This design was run with modified .lib files in place of the original ASAP7 PDK's. Gate delays, capacitances and power were changed (see the excerpt below), so these are not the results of the original ASAP7. The PDK's .lef, .gds and wire RC files are unchanged.

File: config.mk
export PLATFORM = asap7
export DESIGN_NAME = ram_stream_reader
export DESIGN_NICKNAME = d
export VERILOG_FILES = /design/src/rtl/ram_stream_reader_pkg.sv /design/src/rtl/ram_stream_skid_fifo.sv /design/src/rtl/ram_stream_reader.sv
export SDC_FILE = /design/constraint.sdc
export NUM_CORES = 1
export LEC_CHECK = 0
export BUFFER_PORTS_ARGS = -buffer_cell BUFx2_ASAP7_75t_R
export CAP_MARGIN = 5
export CORE_ASPECT_RATIO = 1.1
export CORE_MARGIN = 1.5
export CORE_UTILIZATION = 44
export CORNER = WC
export CTS_CLUSTER_SIZE = 24
export DETAILED_ROUTE_END_ITERATION = 7
export GPL_ROUTABILITY_DRIVEN = 0
export PLACE_DENSITY_LB_ADDON = 0.05
export SLEW_MARGIN = 25
export SYNTH_ARGS = -nofsm -noshare
export SYNTH_HDL_FRONTEND = slang
export SYNTH_HIERARCHICAL = 1
export SYNTH_MINIMUM_KEEP_SIZE = 0
export SYNTH_SLANG_ARGS = --single-unit
export WC_NLDM_LIB_FILES = /design/modified/asap7sc7p5t_AO_RVT_SS_nldm_211120.lib /design/modified/asap7sc7p5t_INVBUF_RVT_SS_nldm_220122.lib /design/modified/asap7sc7p5t_OA_RVT_SS_nldm_211120.lib /design/modified/asap7sc7p5t_SIMPLE_RVT_SS_nldm_211120.lib /design/modified/asap7sc7p5t_SEQ_RVT_SS_nldm_220123.lib
File: constraint.sdc
# times in ps, capacitances in fF
create_clock -name clk -period 1149 [get_ports clk]
set_input_delay 114.9 -clock clk [delete_from_list [all_inputs] [get_ports clk]]
set_output_delay 114.9 -clock clk [all_outputs]
set_load 1 [all_outputs]
File: src/rtl/ram_stream_reader_pkg.sv
`default_nettype none
// ============================================================================
// Module      : ram_stream_reader_pkg
// Description : Shared state encoding and buffer sizing for the RAM stream reader.
// Revision    : 1.0 - initial release
// ============================================================================
package ram_stream_reader_pkg;

    typedef enum logic [1:0] {
        ST_IDLE  = 2'd0,
        ST_RUN   = 2'd1,
        ST_DRAIN = 2'd2,
        ST_FIN   = 2'd3
    } state_t;

    localparam int c_BUF_DEPTH = 2;
    localparam int c_BUF_CNT_W = $clog2(c_BUF_DEPTH + 1);
    localparam int c_BUF_PTR_W = $clog2(c_BUF_DEPTH);

endpackage
`default_nettype wire

File: src/rtl/ram_stream_skid_fifo.sv
`default_nettype none
// ============================================================================
// Module      : ram_stream_skid_fifo
// Description : Two-entry push/pop buffer; head entry drives the stream output.
// Revision    : 1.0 - initial release
// ============================================================================
module ram_stream_skid_fifo
    import ram_stream_reader_pkg::*;
#(
    parameter int WIDTH = 32
) (
    input  logic                   clk,
    input  logic                   i_rst_n,
    input  logic                   i_push,
    input  logic [WIDTH-1:0]       i_push_data,
    input  logic                   i_pop,
    output logic [WIDTH-1:0]       o_head_data,
    output logic                   o_head_valid,
    output logic [c_BUF_CNT_W-1:0] o_count
);

    logic [WIDTH-1:0]       r_mem [0:c_BUF_DEPTH-1];
    logic [c_BUF_PTR_W-1:0] r_wr_ptr;
    logic [c_BUF_PTR_W-1:0] r_rd_ptr;
    logic [c_BUF_CNT_W-1:0] r_count;

    always_ff @(posedge clk or negedge i_rst_n) begin
        if (!i_rst_n) begin
            for (int i = 0; i < c_BUF_DEPTH; i++) begin
                r_mem[i] <= '0;
            end
            r_wr_ptr <= '0;
            r_rd_ptr <= '0;
            r_count  <= '0;
        end else begin
            if (i_push) begin
                r_mem[r_wr_ptr] <= i_push_data;
                r_wr_ptr        <= r_wr_ptr + 1'b1;
            end
            if (i_pop) begin
                r_rd_ptr <= r_rd_ptr + 1'b1;
            end
            // Simultaneous push and pop leaves occupancy unchanged.
            case ({i_push, i_pop})
                2'b10:   r_count <= r_count + c_BUF_CNT_W'(1);
                2'b01:   r_count <= r_count - c_BUF_CNT_W'(1);
                default: r_count <= r_count;
            endcase
        end
    end

    assign o_head_data  = r_mem[r_rd_ptr];
    assign o_head_valid = (r_count != '0);
    assign o_count      = r_count;

endmodule
`default_nettype wire

File: src/rtl/ram_stream_reader.sv
`default_nettype none
// ============================================================================
// Module      : ram_stream_reader
// Description : Reads a wrapping range of block-RAM words and streams them out.
// Revision    : 1.0 - initial release
// ============================================================================
module ram_stream_reader
    import ram_stream_reader_pkg::*;
#(
    parameter int WIDTH = 32,
    parameter int DEPTH = 10
) (
    input  logic             clk,
    input  logic             reset,
    input  logic             start,
    input  logic [31:0]      base,
    input  logic [31:0]      count,
    input  logic [31:0]      ram_length,
    output logic             busy,
    output logic             done,
    output logic             err,
    output logic [31:0]      ram_address,
    output logic [WIDTH-1:0] ram_din,
    output logic             ram_we,
    output logic             ram_oe,
    input  logic [WIDTH-1:0] ram_dout,
    output logic [WIDTH-1:0] m_data,
    output logic             m_valid,
    input  logic             m_ready
);

    localparam int c_OCC_W = c_BUF_CNT_W + 1;

    state_t                 r_state;
    logic [31:0]            r_addr;
    logic [31:0]            r_len;
    logic [31:0]            r_remaining;
    logic                   r_inflight;
    logic                   r_busy;
    logic                   r_done;
    logic                   r_err;

    logic                   w_pop;
    logic                   w_issue;
    logic                   w_drained;
    logic [31:0]            w_addr_inc;
    logic [c_BUF_CNT_W-1:0] w_buf_count;
    logic [c_BUF_CNT_W-1:0] w_left_after_pop;
    logic [c_OCC_W-1:0]     w_occupancy;

    ram_stream_skid_fifo #(
        .WIDTH (WIDTH)
    ) u_fifo (
        .clk          (clk),
        .i_rst_n      (reset),
        .i_push       (r_inflight),
        .i_push_data  (ram_dout),
        .i_pop        (w_pop),
        .o_head_data  (m_data),
        .o_head_valid (m_valid),
        .o_count      (w_buf_count)
    );

    assign w_pop = m_valid & m_ready;

    // Words already committed to the buffer after this cycle's pop, including the read in flight.
    assign w_occupancy      = {1'b0, w_buf_count} + c_OCC_W'(r_inflight) - c_OCC_W'(w_pop);
    assign w_issue          = (r_state == ST_RUN) && (r_remaining != 32'd0)
                              && (w_occupancy < c_OCC_W'(c_BUF_DEPTH));
    assign w_left_after_pop = w_buf_count - c_BUF_CNT_W'(w_pop);
    assign w_drained        = !r_inflight && (w_left_after_pop == '0);
    assign w_addr_inc       = r_addr + 32'd1;

    always_ff @(posedge clk or negedge reset) begin
        if (!reset) begin
            r_state     <= ST_IDLE;
            r_addr      <= '0;
            r_len       <= '0;
            r_remaining <= '0;
            r_inflight  <= 1'b0;
            r_busy      <= 1'b0;
            r_done      <= 1'b0;
            r_err       <= 1'b0;
        end else begin
            r_done     <= 1'b0;
            r_err      <= 1'b0;
            r_inflight <= w_issue;
            case (r_state)
                ST_IDLE: begin
                    if (start) begin
                        if (base >= ram_length) begin
                            r_state <= ST_FIN;
                            r_done  <= 1'b1;
                            r_err   <= 1'b1;
                        end else if (count == 32'd0) begin
                            r_state <= ST_FIN;
                            r_done  <= 1'b1;
                        end else begin
                            r_addr      <= base;
                            r_len       <= ram_length;
                            r_remaining <= count;
                            r_busy      <= 1'b1;
                            r_state     <= ST_RUN;
                        end
                    end
                end
                ST_RUN: begin
                    if (w_issue) begin
                        r_addr      <= (w_addr_inc == r_len) ? 32'd0 : w_addr_inc;
                        r_remaining <= r_remaining - 32'd1;
                        if (r_remaining == 32'd1) begin
                            r_state <= ST_DRAIN;
                        end
                    end
                end
                ST_DRAIN: begin
                    if (w_drained) begin
                        r_state <= ST_FIN;
                        r_busy  <= 1'b0;
                        r_done  <= 1'b1;
                    end
                end
                ST_FIN: begin
                    r_state <= ST_IDLE;
                end
                default: begin
                    r_state <= ST_IDLE;
                end
            endcase
        end
    end

    assign busy        = r_busy;
    assign done        = r_done;
    assign err         = r_err;
    assign ram_oe      = w_issue;
    assign ram_address = w_issue ? 32'(r_addr[DEPTH-1:0]) : 32'd0;
    assign ram_din     = '0;
    assign ram_we      = 1'b0;

endmodule
`default_nettype wire

File: asap7_excerpts/config.mk
# Some lines of asap7/config.mk
# The design's config.mk overrides what is set with ?=.
export DONT_USE_CELLS          = *x1p*_ASAP7* *xp*_ASAP7*
export DONT_USE_CELLS          += SDF* ICG*
export IO_PLACER_H             ?= M4
export IO_PLACER_V             ?= M5
export MIN_ROUTING_LAYER       ?= M2
export MIN_CLK_ROUTING_LAYER   ?= M4
export MAX_ROUTING_LAYER       ?= M7
File: asap7_excerpts/tech.lef
# Some lines of asap7/lef/asap7_tech_1x_201209.lef
LAYER M2
  TYPE ROUTING ;
  DIRECTION HORIZONTAL ;
  WIDTH 0.018 ;
  PITCH 0.045 0.036 ;
END M2
LAYER M3
  TYPE ROUTING ;
  DIRECTION VERTICAL ;
  PITCH 0.036 ;
  WIDTH 0.018 ;
END M3
LAYER M4
  TYPE ROUTING ;
  DIRECTION HORIZONTAL ;
  PITCH 0.048 ;
  WIDTH 0.024 ;
END M4
LAYER M5
  TYPE ROUTING ;
  DIRECTION VERTICAL ;
  PITCH 0.048 ;
  WIDTH 0.024 ;
END M5
LAYER M6
  TYPE ROUTING ;
  DIRECTION HORIZONTAL ;
  PITCH 0.064 ;
  WIDTH 0.032 ;
END M6
LAYER M7
  TYPE ROUTING ;
  DIRECTION VERTICAL ;
  PITCH 0.064 ;
  WIDTH 0.032 ;
  TYPE ROUTING ;
  DIRECTION VERTICAL ;
END M7
# Some lines of asap7/lef/asap7sc7p5t_28_R_1x_220121a.lef
SITE asap7sc7p5t
  CLASS CORE ;
  SIZE 0.054 BY 0.270 ;
END asap7sc7p5t
File: asap7_excerpts/setRC.tcl
# Some lines of asap7/setRC.tcl
# Resistance in kohm and capacitance in fF, per um of wire. Final timing uses extracted values instead.
set_layer_rc -layer M2 -resistance 4.62311E-02 -capacitance 1.84542E-01
set_layer_rc -layer M3 -resistance 3.63251E-02 -capacitance 1.53955E-01
set_layer_rc -layer M4 -resistance 2.03083E-02 -capacitance 1.89434E-01
set_layer_rc -layer M5 -resistance 1.93005E-02 -capacitance 1.71593E-01
set_layer_rc -layer M6 -resistance 1.18619E-02 -capacitance 1.76146E-01
set_layer_rc -layer M7 -resistance 1.25311E-02 -capacitance 1.47030E-01
set_wire_rc -signal -resistance 3.23151E-02 -capacitance 1.73323E-01
set_wire_rc -clock -resistance 5.13971E-02 -capacitance 1.44549E-01
File: asap7_excerpts/modified/cells.lib
/* modified .lib: these are not the original PDK's values */
/* An excerpt, not the whole library; the values are the modified ones that the flow read. It holds,
   for a selection of cell families, the type with the most instances after synthesis. It also
   covers part of the worst setup path after layout. Delay tables are given for some arcs of that
   path, cut to the rows and columns near its slews and loads. Of an arc's conditions, only those
   that set its delay on the path are kept. Further tables are examples, with their first few index
   points only. All files have the units and conditions of the first. Other cells, attributes and
   tables are omitted. */
/* /design/modified/asap7sc7p5t_AO_RVT_SS_nldm_211120.lib (modified) */
library (asap7sc7p5t_AO_RVT_SS_nldm_211120) {
  delay_model : table_lookup;
  capacitive_load_unit (1,ff);
  leakage_power_unit : "1pW";
  time_unit : "1ps";
  voltage_unit : "1V";
  input_threshold_pct_fall : 50;
  input_threshold_pct_rise : 50;
  nom_voltage : 0.63;
  output_threshold_pct_fall : 50;
  output_threshold_pct_rise : 50;
  slew_lower_threshold_pct_fall : 10;
  slew_lower_threshold_pct_rise : 10;
  slew_upper_threshold_pct_fall : 90;
  slew_upper_threshold_pct_rise : 90;
  lu_table_template (delay_template_7x7_x1) {
    variable_1 : input_net_transition;
    variable_2 : total_output_net_capacitance;
  }
  power_lut_template (power_template_7x7_x1) {
    variable_1 : input_transition_time;
    variable_2 : total_output_net_capacitance;
  }
  cell (AO21x1_ASAP7_75t_R) {
    area : 0.08748;
    leakage_power () {
      value : 2760.34;
    }
    pin (Y) {
      direction : output;
      function : "(A1 * A2) + (B)";
      internal_power () {
        related_pin : "B";
        when : "(!A1 * !A2)";
        rise_power (power_template_7x7_x1) {
          index_1 ("5, 10");
          index_2 ("0.72, 1.44, 2.88");
          values ( \
            "0.0627512, 0.0648098, 0.066383", \
            "0.0609335, 0.0630717, 0.0647936" \
          );
        }
      }
    }
    pin (A1) {
      direction : input;
      capacitance : 0.529941;
    }
    pin (A2) {
      direction : input;
      capacitance : 0.5441;
    }
    pin (B) {
      direction : input;
      capacitance : 0.545015;
    }
  }
  cell (AO32x1_ASAP7_75t_R) {
    area : 0.11664;
    pin (Y) {
      direction : output;
      function : "(A1 * A2 * A3) + (B1 * B2)";
      timing () {
        related_pin : "A2";
        timing_sense : positive_unate;
        timing_type : combinational;
        when : "(A1 * A3 * B1 * !B2)";
        cell_fall (delay_template_7x7_x1) {
          index_1 ("40, 80");
          index_2 ("0.72, 1.44, 2.88");
          values ( \
            "44.0243, 48.5801, 56.1267", \
            "51.7322, 56.456, 64.095" \
          );
        }
      }
    }
    pin (A1) {
      direction : input;
      capacitance : 0.480987;
    }
    pin (A2) {
      direction : input;
      capacitance : 0.39434;
    }
    pin (A3) {
      direction : input;
      capacitance : 0.444089;
    }
    pin (B1) {
      direction : input;
      capacitance : 0.427854;
    }
    pin (B2) {
      direction : input;
      capacitance : 0.384287;
    }
  }
}
/* /design/modified/asap7sc7p5t_INVBUF_RVT_SS_nldm_220122.lib (modified) */
library (asap7sc7p5t_INVBUF_RVT_SS_nldm_211120) {
  lu_table_template (delay_template_7x7_x1) {
    variable_1 : input_net_transition;
    variable_2 : total_output_net_capacitance;
  }
  power_lut_template (power_template_7x7_x1) {
    variable_1 : input_transition_time;
    variable_2 : total_output_net_capacitance;
  }
  cell (BUFx2_ASAP7_75t_R) {
    area : 0.0729;
    leakage_power () {
      value : 3111.74;
    }
    pin (Y) {
      direction : output;
      function : "A";
      internal_power () {
        related_pin : "A";
        rise_power (power_template_7x7_x1) {
          index_1 ("5, 10, 20");
          index_2 ("1.44, 2.88, 5.76");
          values ( \
            "0.138303, 0.144603, 0.149533", \
            "0.136391, 0.14248, 0.147462", \
            "0.132185, 0.137344, 0.142604" \
          );
        }
      }
    }
    pin (A) {
      direction : input;
      capacitance : 0.410265;
    }
  }
  cell (BUFx3_ASAP7_75t_R) {
    area : 0.08748;
    pin (Y) {
      direction : output;
      function : "A";
      timing () {
        related_pin : "A";
        timing_sense : positive_unate;
        timing_type : combinational;
        cell_fall (delay_template_7x7_x1) {
          index_1 ("20, 40");
          index_2 ("5.76, 11.52, 23.04");
          values ( \
            "34.0434, 42.7441, 59.2347", \
            "40.0885, 48.7855, 65.1587" \
          );
        }
      }
    }
    pin (A) {
      direction : input;
      capacitance : 0.476043;
    }
  }
  cell (INVx1_ASAP7_75t_R) {
    area : 0.04374;
    leakage_power () {
      value : 1400.17;
    }
    pin (Y) {
      direction : output;
      function : "!A";
      timing () {
        related_pin : "A";
        timing_sense : negative_unate;
        timing_type : combinational;
        cell_rise (delay_template_7x7_x1) {
          index_1 ("5, 10");
          index_2 ("0.72, 1.44, 2.88");
          values ( \
            "11.7245, 17.2555, 28.1769", \
            "13.8125, 19.3816, 30.3155" \
          );
        }
      }
    }
    pin (A) {
      direction : input;
      capacitance : 0.607704;
    }
  }
}
/* /design/modified/asap7sc7p5t_OA_RVT_SS_nldm_211120.lib (modified) */
library (asap7sc7p5t_OA_RVT_SS_nldm_211120) {
  lu_table_template (delay_template_7x7_x1) {
    variable_1 : input_net_transition;
    variable_2 : total_output_net_capacitance;
  }
  cell (OA211x2_ASAP7_75t_R) {
    area : 0.11664;
    pin (Y) {
      direction : output;
      function : "(A1 * B * C) + (A2 * B * C)";
      timing () {
        related_pin : "A2";
        timing_sense : positive_unate;
        timing_type : combinational;
        cell_fall (delay_template_7x7_x1) {
          index_1 ("40, 80, 160");
          index_2 ("1.44, 2.88");
          values ( \
            "85.6271, 94.5951", \
            "103.701, 112.647", \
            "130.33, 139.977" \
          );
        }
      }
    }
    pin (A1) {
      direction : input;
      capacitance : 0.362014;
    }
    pin (A2) {
      direction : input;
      capacitance : 0.385122;
    }
    pin (B) {
      direction : input;
      capacitance : 0.291954;
    }
    pin (C) {
      direction : input;
      capacitance : 0.300125;
    }
  }
  cell (OA21x2_ASAP7_75t_R) {
    area : 0.10206;
    leakage_power () {
      value : 5765.02;
    }
    pin (Y) {
      direction : output;
      function : "(A1 * B) + (A2 * B)";
      timing () {
        related_pin : "A2";
        timing_sense : positive_unate;
        timing_type : combinational;
        cell_fall (delay_template_7x7_x1) {
          index_1 ("10, 20, 40");
          index_2 ("1.44, 2.88");
          values ( \
            "55.1419, 62.9244", \
            "59.1634, 66.9532", \
            "68.2803, 76.031" \
          );
        }
      }
    }
    pin (A1) {
      direction : input;
      capacitance : 0.410404;
    }
    pin (A2) {
      direction : input;
      capacitance : 0.434339;
    }
    pin (B) {
      direction : input;
      capacitance : 0.425286;
    }
  }
}
/* /design/modified/asap7sc7p5t_SIMPLE_RVT_SS_nldm_211120.lib (modified) */
library (asap7sc7p5t_SIMPLE_RVT_SS_nldm_211120) {
  lu_table_template (delay_template_7x7_x1) {
    variable_1 : input_net_transition;
    variable_2 : total_output_net_capacitance;
  }
  cell (AND3x1_ASAP7_75t_R) {
    area : 0.08748;
    leakage_power () {
      value : 3256.85;
    }
    pin (Y) {
      direction : output;
      function : "(A * B * C)";
      timing () {
        related_pin : "A";
        timing_sense : positive_unate;
        timing_type : combinational;
        cell_rise (delay_template_7x7_x1) {
          index_1 ("5, 10");
          index_2 ("0.72, 1.44");
          values ( \
            "44.3373, 52.4029", \
            "46.0109, 54.029" \
          );
        }
      }
    }
    pin (A) {
      direction : input;
      capacitance : 0.521235;
    }
    pin (B) {
      direction : input;
      capacitance : 0.485576;
    }
    pin (C) {
      direction : input;
      capacitance : 0.484826;
    }
  }
  cell (MAJx2_ASAP7_75t_R) {
    area : 0.13122;
    leakage_power () {
      value : 6161.59;
    }
    pin (Y) {
      direction : output;
      function : "(A * B) + (A * C) + (B * C)";
      timing () {
        related_pin : "A";
        timing_sense : positive_unate;
        timing_type : combinational;
        cell_rise (delay_template_7x7_x1) {
          index_1 ("5, 10");
          index_2 ("1.44, 2.88, 5.76");
          values ( \
            "32.3442, 38.3515, 48.7544", \
            "33.9001, 39.8907, 50.3062" \
          );
        }
      }
    }
    pin (A) {
      direction : input;
      capacitance : 0.516968;
    }
    pin (B) {
      direction : input;
      capacitance : 0.972994;
    }
    pin (C) {
      direction : input;
      capacitance : 0.820838;
    }
  }
  cell (NAND2x1_ASAP7_75t_R) {
    area : 0.08748;
    leakage_power () {
      value : 1499.25;
    }
    pin (Y) {
      direction : output;
      function : "(!A) + (!B)";
      timing () {
        related_pin : "A";
        timing_sense : negative_unate;
        timing_type : combinational;
        cell_rise (delay_template_7x7_x1) {
          index_1 ("5, 10, 20");
          index_2 ("0.72, 1.44");
          values ( \
            "15.0962, 19.883", \
            "16.7544, 21.5823", \
            "20.3222, 25.1208" \
          );
        }
      }
    }
    pin (A) {
      direction : input;
      capacitance : 0.786164;
    }
    pin (B) {
      direction : input;
      capacitance : 0.785777;
    }
  }
  cell (NOR2x1_ASAP7_75t_R) {
    area : 0.08748;
    leakage_power () {
      value : 3638.31;
    }
    pin (Y) {
      direction : output;
      function : "(!A * !B)";
      timing () {
        related_pin : "A";
        timing_sense : negative_unate;
        timing_type : combinational;
        cell_rise (delay_template_7x7_x1) {
          index_1 ("5, 10, 20");
          index_2 ("0.72, 1.44, 2.88");
          values ( \
            "13.8053, 18.4089, 27.5156", \
            "15.421, 20.0588, 29.2029", \
            "18.2182, 22.8906, 32.0904" \
          );
        }
      }
    }
    pin (A) {
      direction : input;
      capacitance : 0.836782;
    }
    pin (B) {
      direction : input;
      capacitance : 0.850532;
    }
  }
  cell (OR3x1_ASAP7_75t_R) {
    area : 0.08748;
    leakage_power () {
      value : 1790.59;
    }
    pin (Y) {
      direction : output;
      function : "(A) + (B) + (C)";
    }
    pin (A) {
      direction : input;
      capacitance : 0.422868;
    }
    pin (B) {
      direction : input;
      capacitance : 0.393395;
    }
    pin (C) {
      direction : input;
      capacitance : 0.393796;
    }
  }
  cell (OR5x1_ASAP7_75t_R) {
    area : 0.11664;
    pin (Y) {
      direction : output;
      function : "(A) + (B) + (C) + (D) + (E)";
      timing () {
        related_pin : "A";
        timing_sense : positive_unate;
        timing_type : combinational;
        cell_fall (delay_template_7x7_x1) {
          index_1 ("20, 40, 80");
          index_2 ("0.72, 1.44, 2.88");
          values ( \
            "94.2553, 105.233, 122.612", \
            "100.752, 111.703, 129.053", \
            "115.854, 126.839, 144.19" \
          );
        }
      }
      timing () {
        related_pin : "E";
        timing_sense : positive_unate;
        timing_type : combinational;
        cell_fall (delay_template_7x7_x1) {
          index_1 ("20, 40, 80");
          index_2 ("0.72, 1.44, 2.88");
          values ( \
            "114.256, 125.232, 142.555", \
            "119.035, 130.005, 147.374", \
            "127.058, 137.986, 155.284" \
          );
        }
      }
    }
    pin (A) {
      direction : input;
      capacitance : 0.371955;
    }
    pin (B) {
      direction : input;
      capacitance : 0.334749;
    }
    pin (C) {
      direction : input;
      capacitance : 0.333559;
    }
    pin (D) {
      direction : input;
      capacitance : 0.334545;
    }
    pin (E) {
      direction : input;
      capacitance : 0.363186;
    }
  }
  cell (TIEHIx1_ASAP7_75t_R) {
    area : 0.04374;
    leakage_power () {
      value : 1.79435;
    }
    pin (H) {
      direction : output;
      function : "1";
    }
  }
  cell (XNOR2x2_ASAP7_75t_R) {
    area : 0.16038;
    leakage_power () {
      value : 5411.93;
    }
    pin (Y) {
      direction : output;
      function : "(A * B) + (!A * !B)";
      timing () {
        related_pin : "A";
        timing_sense : positive_unate;
        timing_type : combinational;
        when : "B";
        cell_rise (delay_template_7x7_x1) {
          index_1 ("5, 10");
          index_2 ("1.44, 2.88, 5.76");
          values ( \
            "32.5482, 38.5549, 48.9336", \
            "33.8989, 39.9078, 50.2875" \
          );
        }
      }
    }
    pin (A) {
      direction : input;
      capacitance : 0.84806;
    }
    pin (B) {
      direction : input;
      capacitance : 0.807264;
    }
  }
}
/* /design/modified/asap7sc7p5t_SEQ_RVT_SS_nldm_220123.lib (modified) */
library (asap7sc7p5t_SEQ_RVT_SS_nldm_220123) {
  lu_table_template (delay_template_7x7) {
    variable_1 : input_net_transition;
    variable_2 : total_output_net_capacitance;
  }
  power_lut_template (passive_power_template_7x1) {
    variable_1 : input_transition_time;
  }
  cell (DFFASRHQNx1_ASAP7_75t_R) {
    area : 0.37908;
    leakage_power () {
      value : 10011;
    }
    pin (QN) {
      direction : output;
      function : "IQN";
      timing () {
        related_pin : "CLK";
        timing_sense : non_unate;
        timing_type : rising_edge;
        cell_fall (delay_template_7x7) {
          index_1 ("10, 20, 40");
          index_2 ("2.88, 5.76");
          values ( \
            "170.258, 203.32", \
            "176.187, 209.265", \
            "187.319, 220.374" \
          );
        }
      }
    }
    pin (CLK) {
      direction : input;
      capacitance : 0.338506;
      internal_power () {
        when : "(!D * !RESETN * !SETN * !QN)";
        rise_power (passive_power_template_7x1) {
          index_1 ("5, 10");
          values ( \
            "0.188919, 0.187519" \
          );
        }
      }
    }
    pin (D) {
      direction : input;
      capacitance : 0.411693;
    }
    pin (RESETN) {
      direction : input;
      capacitance : 0.54914;
    }
    pin (SETN) {
      direction : input;
      capacitance : 0.8006;
    }
    ff (IQN,IQNN) {
      clear : "!SETN";
      clocked_on : "CLK";
      next_state : "!D";
      preset : "!RESETN";
    }
  }
}
(results with the modified .lib)
Yosys cells after proc, flatten, opt, wreduce, memory -nomap -nowiden
Cells that the tools add are included.
{ "word_totals": {"reg_bits": 170, "out_inout_bits": 102, "wordCells": 101, "in_bits": 132} }
{ "classes": {"bitwise": 5, "add_sub_neg": 9, "n_lt_le_gt_ge": 5, "eq_ne": 13, "muxes": 39, "n_reduce_logical": 17} }
{ "op_table": {"columns": ["op", "count"], "rows": [
  ["$mux W32", 13],
  ["$pmux W32 S2", 2],
  ["$bwmux W64", 1],
  ["$add A32 B1 Y32 const B", 1],
  ["$demux W32 S1", 1],
  ["$eq A32 B1 Y1 const B", 1],
  ["$eq A32 B32 Y1", 1],
  ["$ge A32 B32 Y1", 1],
  ["$logic_not A32 Y1", 1],
  ["$reduce_bool A32 Y1", 1],
  ["$sub A32 B1 Y32 const B", 1],
  ["$mux W2", 6],
  ["$mux W1", 11],
  ["$mux W10", 1],
  ["$ne A2 B2 Y1 const B", 5],
  ["$reduce_and A5 Y1", 2],
  ["$pmux W2 S4", 1],
  ["$reduce_and A4 Y1", 2],
  ["$reduce_bool A2 Y1", 4],
  ["$eq A2 B2 Y1 const B", 3],
  ["$eq A2 B1 Y1 const B", 2],
  ["$ge A2 B2 Y1 const B", 2],
  ["$logic_and A1 B1 Y1", 4],
  ["$logic_not A2 Y1", 2],
  ["other kinds (15)", 19]
]} }

Logic depth before layout (Yosys ltp)
{ "logic_depth": {"word_depth": 7, "ltp_mapped": 15, "mapped_depth_nobuf": 11} }

Cells and area by module
Netlist, hierarchy kept.
{ "modules_own_cells": {"columns": ["mod", "cells_per_inst", "n_inst", "area_each_um2", "seq_area_each_um2"], "rows": [
  ["ram_stream_reader", 1004, 1, 124.601, 38.666],
  ["ram_stream_skid_fifo", 370, 1, 51.001, 25.777]
]} }

Worst setup path before layout
No wires, ideal clock.
{ "synth_path": {"kind": "flip-flop to flip-flop", "from": "register r_addr[10]", "to": "register r_addr[20]", "path_buffers": 3, "t_arrival_ps": 1029.8, "setup_ps": 16.9, "path_stages_with_launch": 13, "period_less_slack_ps": 1046.7, "path_slack_ps": 102.3, "required_time_ps": 1132.1, "cell_sequence": "DFFASRHQNx1 > OR4x1 > OR5x1 > OA211x2 > OR3x1 > OR5x1 > OR5x1 > OA21x2 > BUFx6f > BUFx6f > AO22x1 > OA21x2 > BUFx3"} }
{ "synth_between": {"elab_chain_cells": 5} }
{ "synth_lines": {"columns": ["element", "line_no", "rtl"], "rows": [
  ["from (decl)", "ram_stream_reader.sv:35", "logic [31:0] r_addr;"],
  ["from (signal assigned)", "ram_stream_reader.sv:99", "r_addr <= base;"],
  ["from (signal assigned)", "ram_stream_reader.sv:109", "r_addr <= (w_addr_inc == r_len) ? 32'd0 : w_addr_inc;"],
  ["$add A32 B1 Y32 *", "ram_stream_reader.sv:72", "assign w_addr_inc = r_addr + 32'd1;"],
  ["$eq A32 B32 Y1", "ram_stream_reader.sv:109", null],
  ["$mux W32 *", "ram_stream_reader.sv:109", null],
  ["$mux W32 *", "ram_stream_reader.sv:108", "if (w_issue) begin"],
  ["$pmux W32 S2 *", "ram_stream_reader.sv:88", "case (r_state)"]
]} }
Mark *: on every way between the ends. The rest lies on a longest branch, timed or not. The select of a mux whose other input is x is not followed.
A chain may end at the register's enable or synchronous reset.

Worst setup path in the final report
{ "layout_path": {"from": "register r_addr[14]", "to": "register r_addr[28]"} }
The elaborated chain is that of the path after synthesis.

Use of the excerpt's cells after synthesis
{ "synth_cells_by_type": {"columns": ["lib_cell", "count", "total_area_um2"], "rows": [
  ["BUFx2", 220, 16.038],
  ["DFFASRHQNx1", 170, 64.444],
  ["INVx1", 139, 6.080],
  ["AO21x1", 137, 11.985],
  ["OA21x2", 95, 9.696],
  ["NAND2x1", 84, 7.348],
  ["AND3x1", 70, 6.124],
  ["AO32x1", 63, 7.348],
  ["NOR2x1", 48, 4.199],
  ["XNOR2x2", 46, 7.377],
  ["OR3x1", 28, 2.449],
  ["OR5x1", 14, 1.633],
  ["OA211x2", 10, 1.166],
  ["BUFx3", 10, 0.875],
  ["MAJx2", 6, 0.787],
  ["TIEHIx1", 2, 0.087],
  ["types not in the excerpt (27)", 232, 27.964],
  ["all cells", 1374, 175.602]
]} }

Slew, load and delay along the final worst setup path
With extracted wires. A load is pins plus wire; the timer also models wire resistance, so a delay can differ from the table's value at that load.
{ "layout_path_start": {"kind": "flip-flop to flip-flop", "launch_clk_at_ps": 101.8} }
{ "layout_arcs": {"columns": ["lib_cell", "arc", "edges", "wire_delay_in_ps", "input_transition_ps", "fanout", "load_fF", "arc_delay_ps", "out_arrival_ps"], "rows": [
  ["DFFASRHQNx1", "CLK->QN", "rise->fall", 0.0, 20.2, 7, 4.53, 195.0, 296.8],
  ["OR3x1", "A->Y", "fall->fall", 0.2, 126.9, 4, 2.27, 119.6, 416.7],
  ["OR5x1", "E->Y", "fall->fall", 0.1, 57.9, 3, 2.31, 143.9, 560.6],
  ["OA211x2", "A2->Y", "fall->fall", 0.2, 68.0, 1, 0.87, 94.7, 655.5],
  ["OR3x1", "A->Y", "fall->fall", 0.1, 33.1, 1, 0.40, 68.9, 724.5],
  ["OR5x1", "A->Y", "fall->fall", 0.0, 23.9, 1, 0.44, 91.3, 815.8],
  ["OR5x1", "E->Y", "fall->fall", 0.0, 34.9, 1, 0.56, 115.4, 931.2],
  ["OA21x2", "A1->Y", "fall->fall", 0.0, 36.8, 2, 1.05, 62.4, 993.7],
  ["BUFx3", "A->Y", "fall->fall", 0.1, 23.1, 33, 22.42, 54.3, 1048.1],
  ["AO32x1", "A2->Y", "fall->fall", 3.3, 79.8, 1, 0.58, 50.8, 1102.1],
  ["OA21x2", "A2->Y", "fall->fall", 0.0, 18.9, 1, 0.49, 53.6, 1155.7]
]} }
{ "layout_capture": {"t_arrival_ps": 1155.7, "required_time_ps": 1234.2, "path_slack_ps": 78.5} }

(results with the modified .lib)
==> Implementation_results.wiki <==
{| class="wikitable"
! Metric !! Value
|-
| Type of the worst min-delay path || primary input to async pin
|-
| Mapped Avg Cell Area || 0.128 um^2
|-
| Final worst slack || about 79 ps
|-
| Clk slew on worst S/H paths || approximately 20 ps
|-
| Die Outline Area || between 500 and 600 um^2
|-
| Overflow after GRT || 0
|-
| Final-report setup violation count || 0
|-
| Synth cell types || 43
|-
| Class of the most critical setup path || flip-flop to flip-flop
|-
| Count of maximum capacitance violations || 0
|-
| Number of clock sinks || between 150 and 200
|-
| GR Util All Layers || a little under a tenth
|-
| Via count of the first global-routing pass || between 10000 and 15000
|-
| CP max-delay cell || DFFASRHQNx1_ASAP7_75t_R
|-
| Number of diodes || 0
|-
| Fill cell total of the finished layout || 2203
|-
| Fraction of the yosys area taken by sequential cells || around 37%
|-
| Length of the first detailed-routing pass in iterations || 4
|-
| Detailed-routing wirelength on M2 || 1710 um
|-
| Placed standard-cell area || around 190 um^2
|-
| Detail-routed via count per cell || 7.31
|-
| Clock tree skew after final layout || between 6 and 7 ps
|-
| Final instance count without filler cells || roughly 1800
|-
| M4 wirelength from detailed routing || around 340 um
|-
| Data arrival time of the critical path || roughly 1200 ps
|-
| Register Area || 64.4 um^2
|-
| Quantity of I/O buffers inserted on ports || between 150 and 200
|-
| Synth Warn # || 33
|-
| Yosys reg bits || 170
|-
| Worst skew pair latency || roughly 100 ps
|-
| Clock root buffer || BUFx4_ASAP7_75t_R
|-
| Top cells by area, synth || DFFASRHQNx1_ASAP7_75t_R 37%, BUFx2_ASAP7_75t_R 9.1%, AO21x1_ASAP7_75t_R 6.8%
|-
| Num CTS Buffers || 17
|-
| RSZ-0062 raised after global routing || no
|-
| Vias || about 13000
|-
| Die extent in x || around 22 um
|-
| Worst hold-check slack || 11.0 ps
|-
| Crit path top cell by count || OR5x1_ASAP7_75t_R
|-
| Setup total negative slack || 0 ps
|-
| Highest ir drop seen on vdd || around 1.3 mV
|-
| Number of placement rows || 77
|-
| Total setup buffers inserted after CTS || 0
|-
| DRC || 0
|-
| Area growth, synth to finish || 11.1%
|-
| Delay of the slowest critical-path stage || ~200 ps
|-
| Global-route wire length before repair || between 6000 and 7000 um
|-
| Number of standard cells after synthesis || 1374
|-
| Detail Route Antenna Nets || 0
|-
| Number of pins with negative max-slew slack in the final report || 0
|-
| Detail-routed net length per standard cell || roughly 2.4 um
|-
| Leading cell types in the layout, fill and taps excluded || 178 x BUFx2_ASAP7_75t_R, 170 x DFFASRHQNx1_ASAP7_75t_R, 170 x TIEHIx1_ASAP7_75t_R
|-
| Post-synthesis instance area || approximately 180 um^2
|-
| Cell type contributing the most total cell area after synthesis || DFFASRHQNx1_ASAP7_75t_R
|-
| Fin. Hold Viols || 0
|-
| Initial core utilization || about 44%
|-
| Critical path capture point type || flip-flop
|-
| Commonest non-fill, non-tap cell in the layout || BUFx2_ASAP7_75t_R
|-
| CTS tree || done
|-
| Cell area after layout || approximately 200 um^2
|-
| Maximum number of pins on one net before global-route repair || 102
|-
| Launching element type of the critical path || flip-flop
|-
| Max_slew headroom || between 20% and 30%
|-
| Fraction of final layout cells sized beyond drive strength 1 || approximately 31%
|-
| Outcome || completed
|-
| Area of the multi-input gates || 86.4 um^2
|-
| Leakage dissipation || 4.06 uW
|-
| Final critical delay including setup and external delays || approximately 1100 ps
|-
| Slew at the pin closest to its max-slew limit || between 200 and 250 ps
|-
| Die span in y || between 20 and 25 um
|-
| Worst Setup Slack post-DPL || ~90 ps
|-
| Highest net fanout along the worst path || 33
|-
| Fmax || between 0.9 and 1 GHz
|-
| Clock H-tree levels || 4
|-
| Area share of the largest cell type after synthesis || between 30 and 40%
|-
| Post-layout net count || about 1700
|-
| Number of top-level design ports || about 230
|-
| Number of cells in the design after placement || about 1700
|-
| Share of the cycle needed by the critical path after routing || ~93%
|-
| Violation count after the first detailed-routing iteration || 280
|-
| Drt total wl || roughly 4200 um
|-
| Most used flip-flop cell after synthesis || DFFASRHQNx1_ASAP7_75t_R
|-
| CP required || 1234 ps
|-
| HPWL reported at the end of detailed placement || slightly above 3000 um
|-
| Maximum buffer depth of the clock tree || 2
|-
| Proportion of register bits with asynchronous set or reset after synthesis || 100%
|-
| Cell Chain, Critical Path || OR3x1 -> OR5x1 -> OA211x2 -> OR3x1 -> OR5x1 -> OR5x1 -> OA21x2 -> BUFx3 -> AO32x1 -> OA21x2
|-
| M3 wire length || approximately 2000 um
|-
| Power density over the cells || just under 3000 mW/mm^2
|-
| Core area || between 300 and 400 um^2
|}
## layout make-up
class                           instances  area share, %
Clock buffer                           22           2.22
Clock inverter                         10          0.404
Inverter                              142           3.23
Multi-Input combinational cell        818           44.3
Sequential cell                       170           33.0
Tap cell                              154           2.30
Tie cell                              225           5.05
Timing Repair Buffer                  227           9.46
## metal layers
metal / up-vias / share of wire (%) / global-route usage, %
M3: 699 / 47 / 18.1
M5: 0 / 3.9 / 2.98
M1: 4819 / - / -
M2: 7281 / 41 / 22.3
M4: 131 / 8.1 / 2.53
M7: - / 0 / 0
M6: 0 / 0 / 0
## repair_timing
item | 4_1_cts | 5_1_grt
gates resized for setup | 0 | 0
hold buffers | 1 | 0
hold endpoints to repair | 3 | 0
## critical path, delay by kind of cell, from the launching register on
family                 cells  cell delay, ps
DFF                        1             195
and+or+nand+nor            5             539
buffers and inverters      1              54
AOI/OAI and AO/OA          4             261
## worst paths after layout
path                       depth (start not counted)    startpoint  slack [ps]               end
min in group clk                                   2  ram_dout[18]          22  u_fifo/r_mem[50]
setup reg to reg                                  10    r_addr[14]          79        r_addr[28]
max in group asynchronous                          5         reset         929        r_addr[17]
setup / recovery                                  10    r_addr[14]          79        r_addr[28]
hold reg to reg                                    1          busy         129              busy
hold / removal                                     2         reset          11  u_fifo/r_mem[36]
## state kept, by name, summed over array words and instances (netlist names), 2 cells and up
register        cells
r_state             2
r_remaining        32
r_len              32
r_addr             32
u_fifo/o_count      2
u_fifo/r_mem       64
## cell usage after synthesis (26+ instances only)
cell / instances
XNOR2x2_ASAP7_75t_R: 46
OR3x1_ASAP7_75t_R: 28
NOR2x1_ASAP7_75t_R: 48
NAND2x1_ASAP7_75t_R: 84
INVx1_ASAP7_75t_R: 139
AO21x1_ASAP7_75t_R: 137
DFFASRHQNx1_ASAP7_75t_R: 170
AO32x1_ASAP7_75t_R: 63
OR4x1_ASAP7_75t_R: 26
AND2x2_ASAP7_75t_R: 40
BUFx2_ASAP7_75t_R: 220
AND3x1_ASAP7_75t_R: 70
OA21x2_ASAP7_75t_R: 95
## power by group
| group | internal [uW] | switching, uW |
|---|---|---|
| Sequential | 153 | 21.1 |
| Combinational | 138 | 137 |
| Clock | 63.7 | 46.0 |
| Total | 355 | 204 |
## cells by family after synthesis
| logic type | synth area share [%] |
|---|---|
| DFF | 36.7 |
| and+or+nand+nor | 18.2 |
| adders and majority gates | 0.448 |
| other | 0.0747 |
| xor gates and xnor gates | 6.12 |
| AOI/OAI and AO/OA | 24.4 |
| buffers and inverters | 14.0 |
## per-stage QoR
step           total power, uW  utilization [%]
2_1_floorplan              416                -
3_3_place_gp               449             47.6
3_5_place_dp               452             47.7
4_1_cts                    564             49.1
5_1_grt                    588             49.4
6_report                   563             49.4
(Power assumes the default switching activity.)
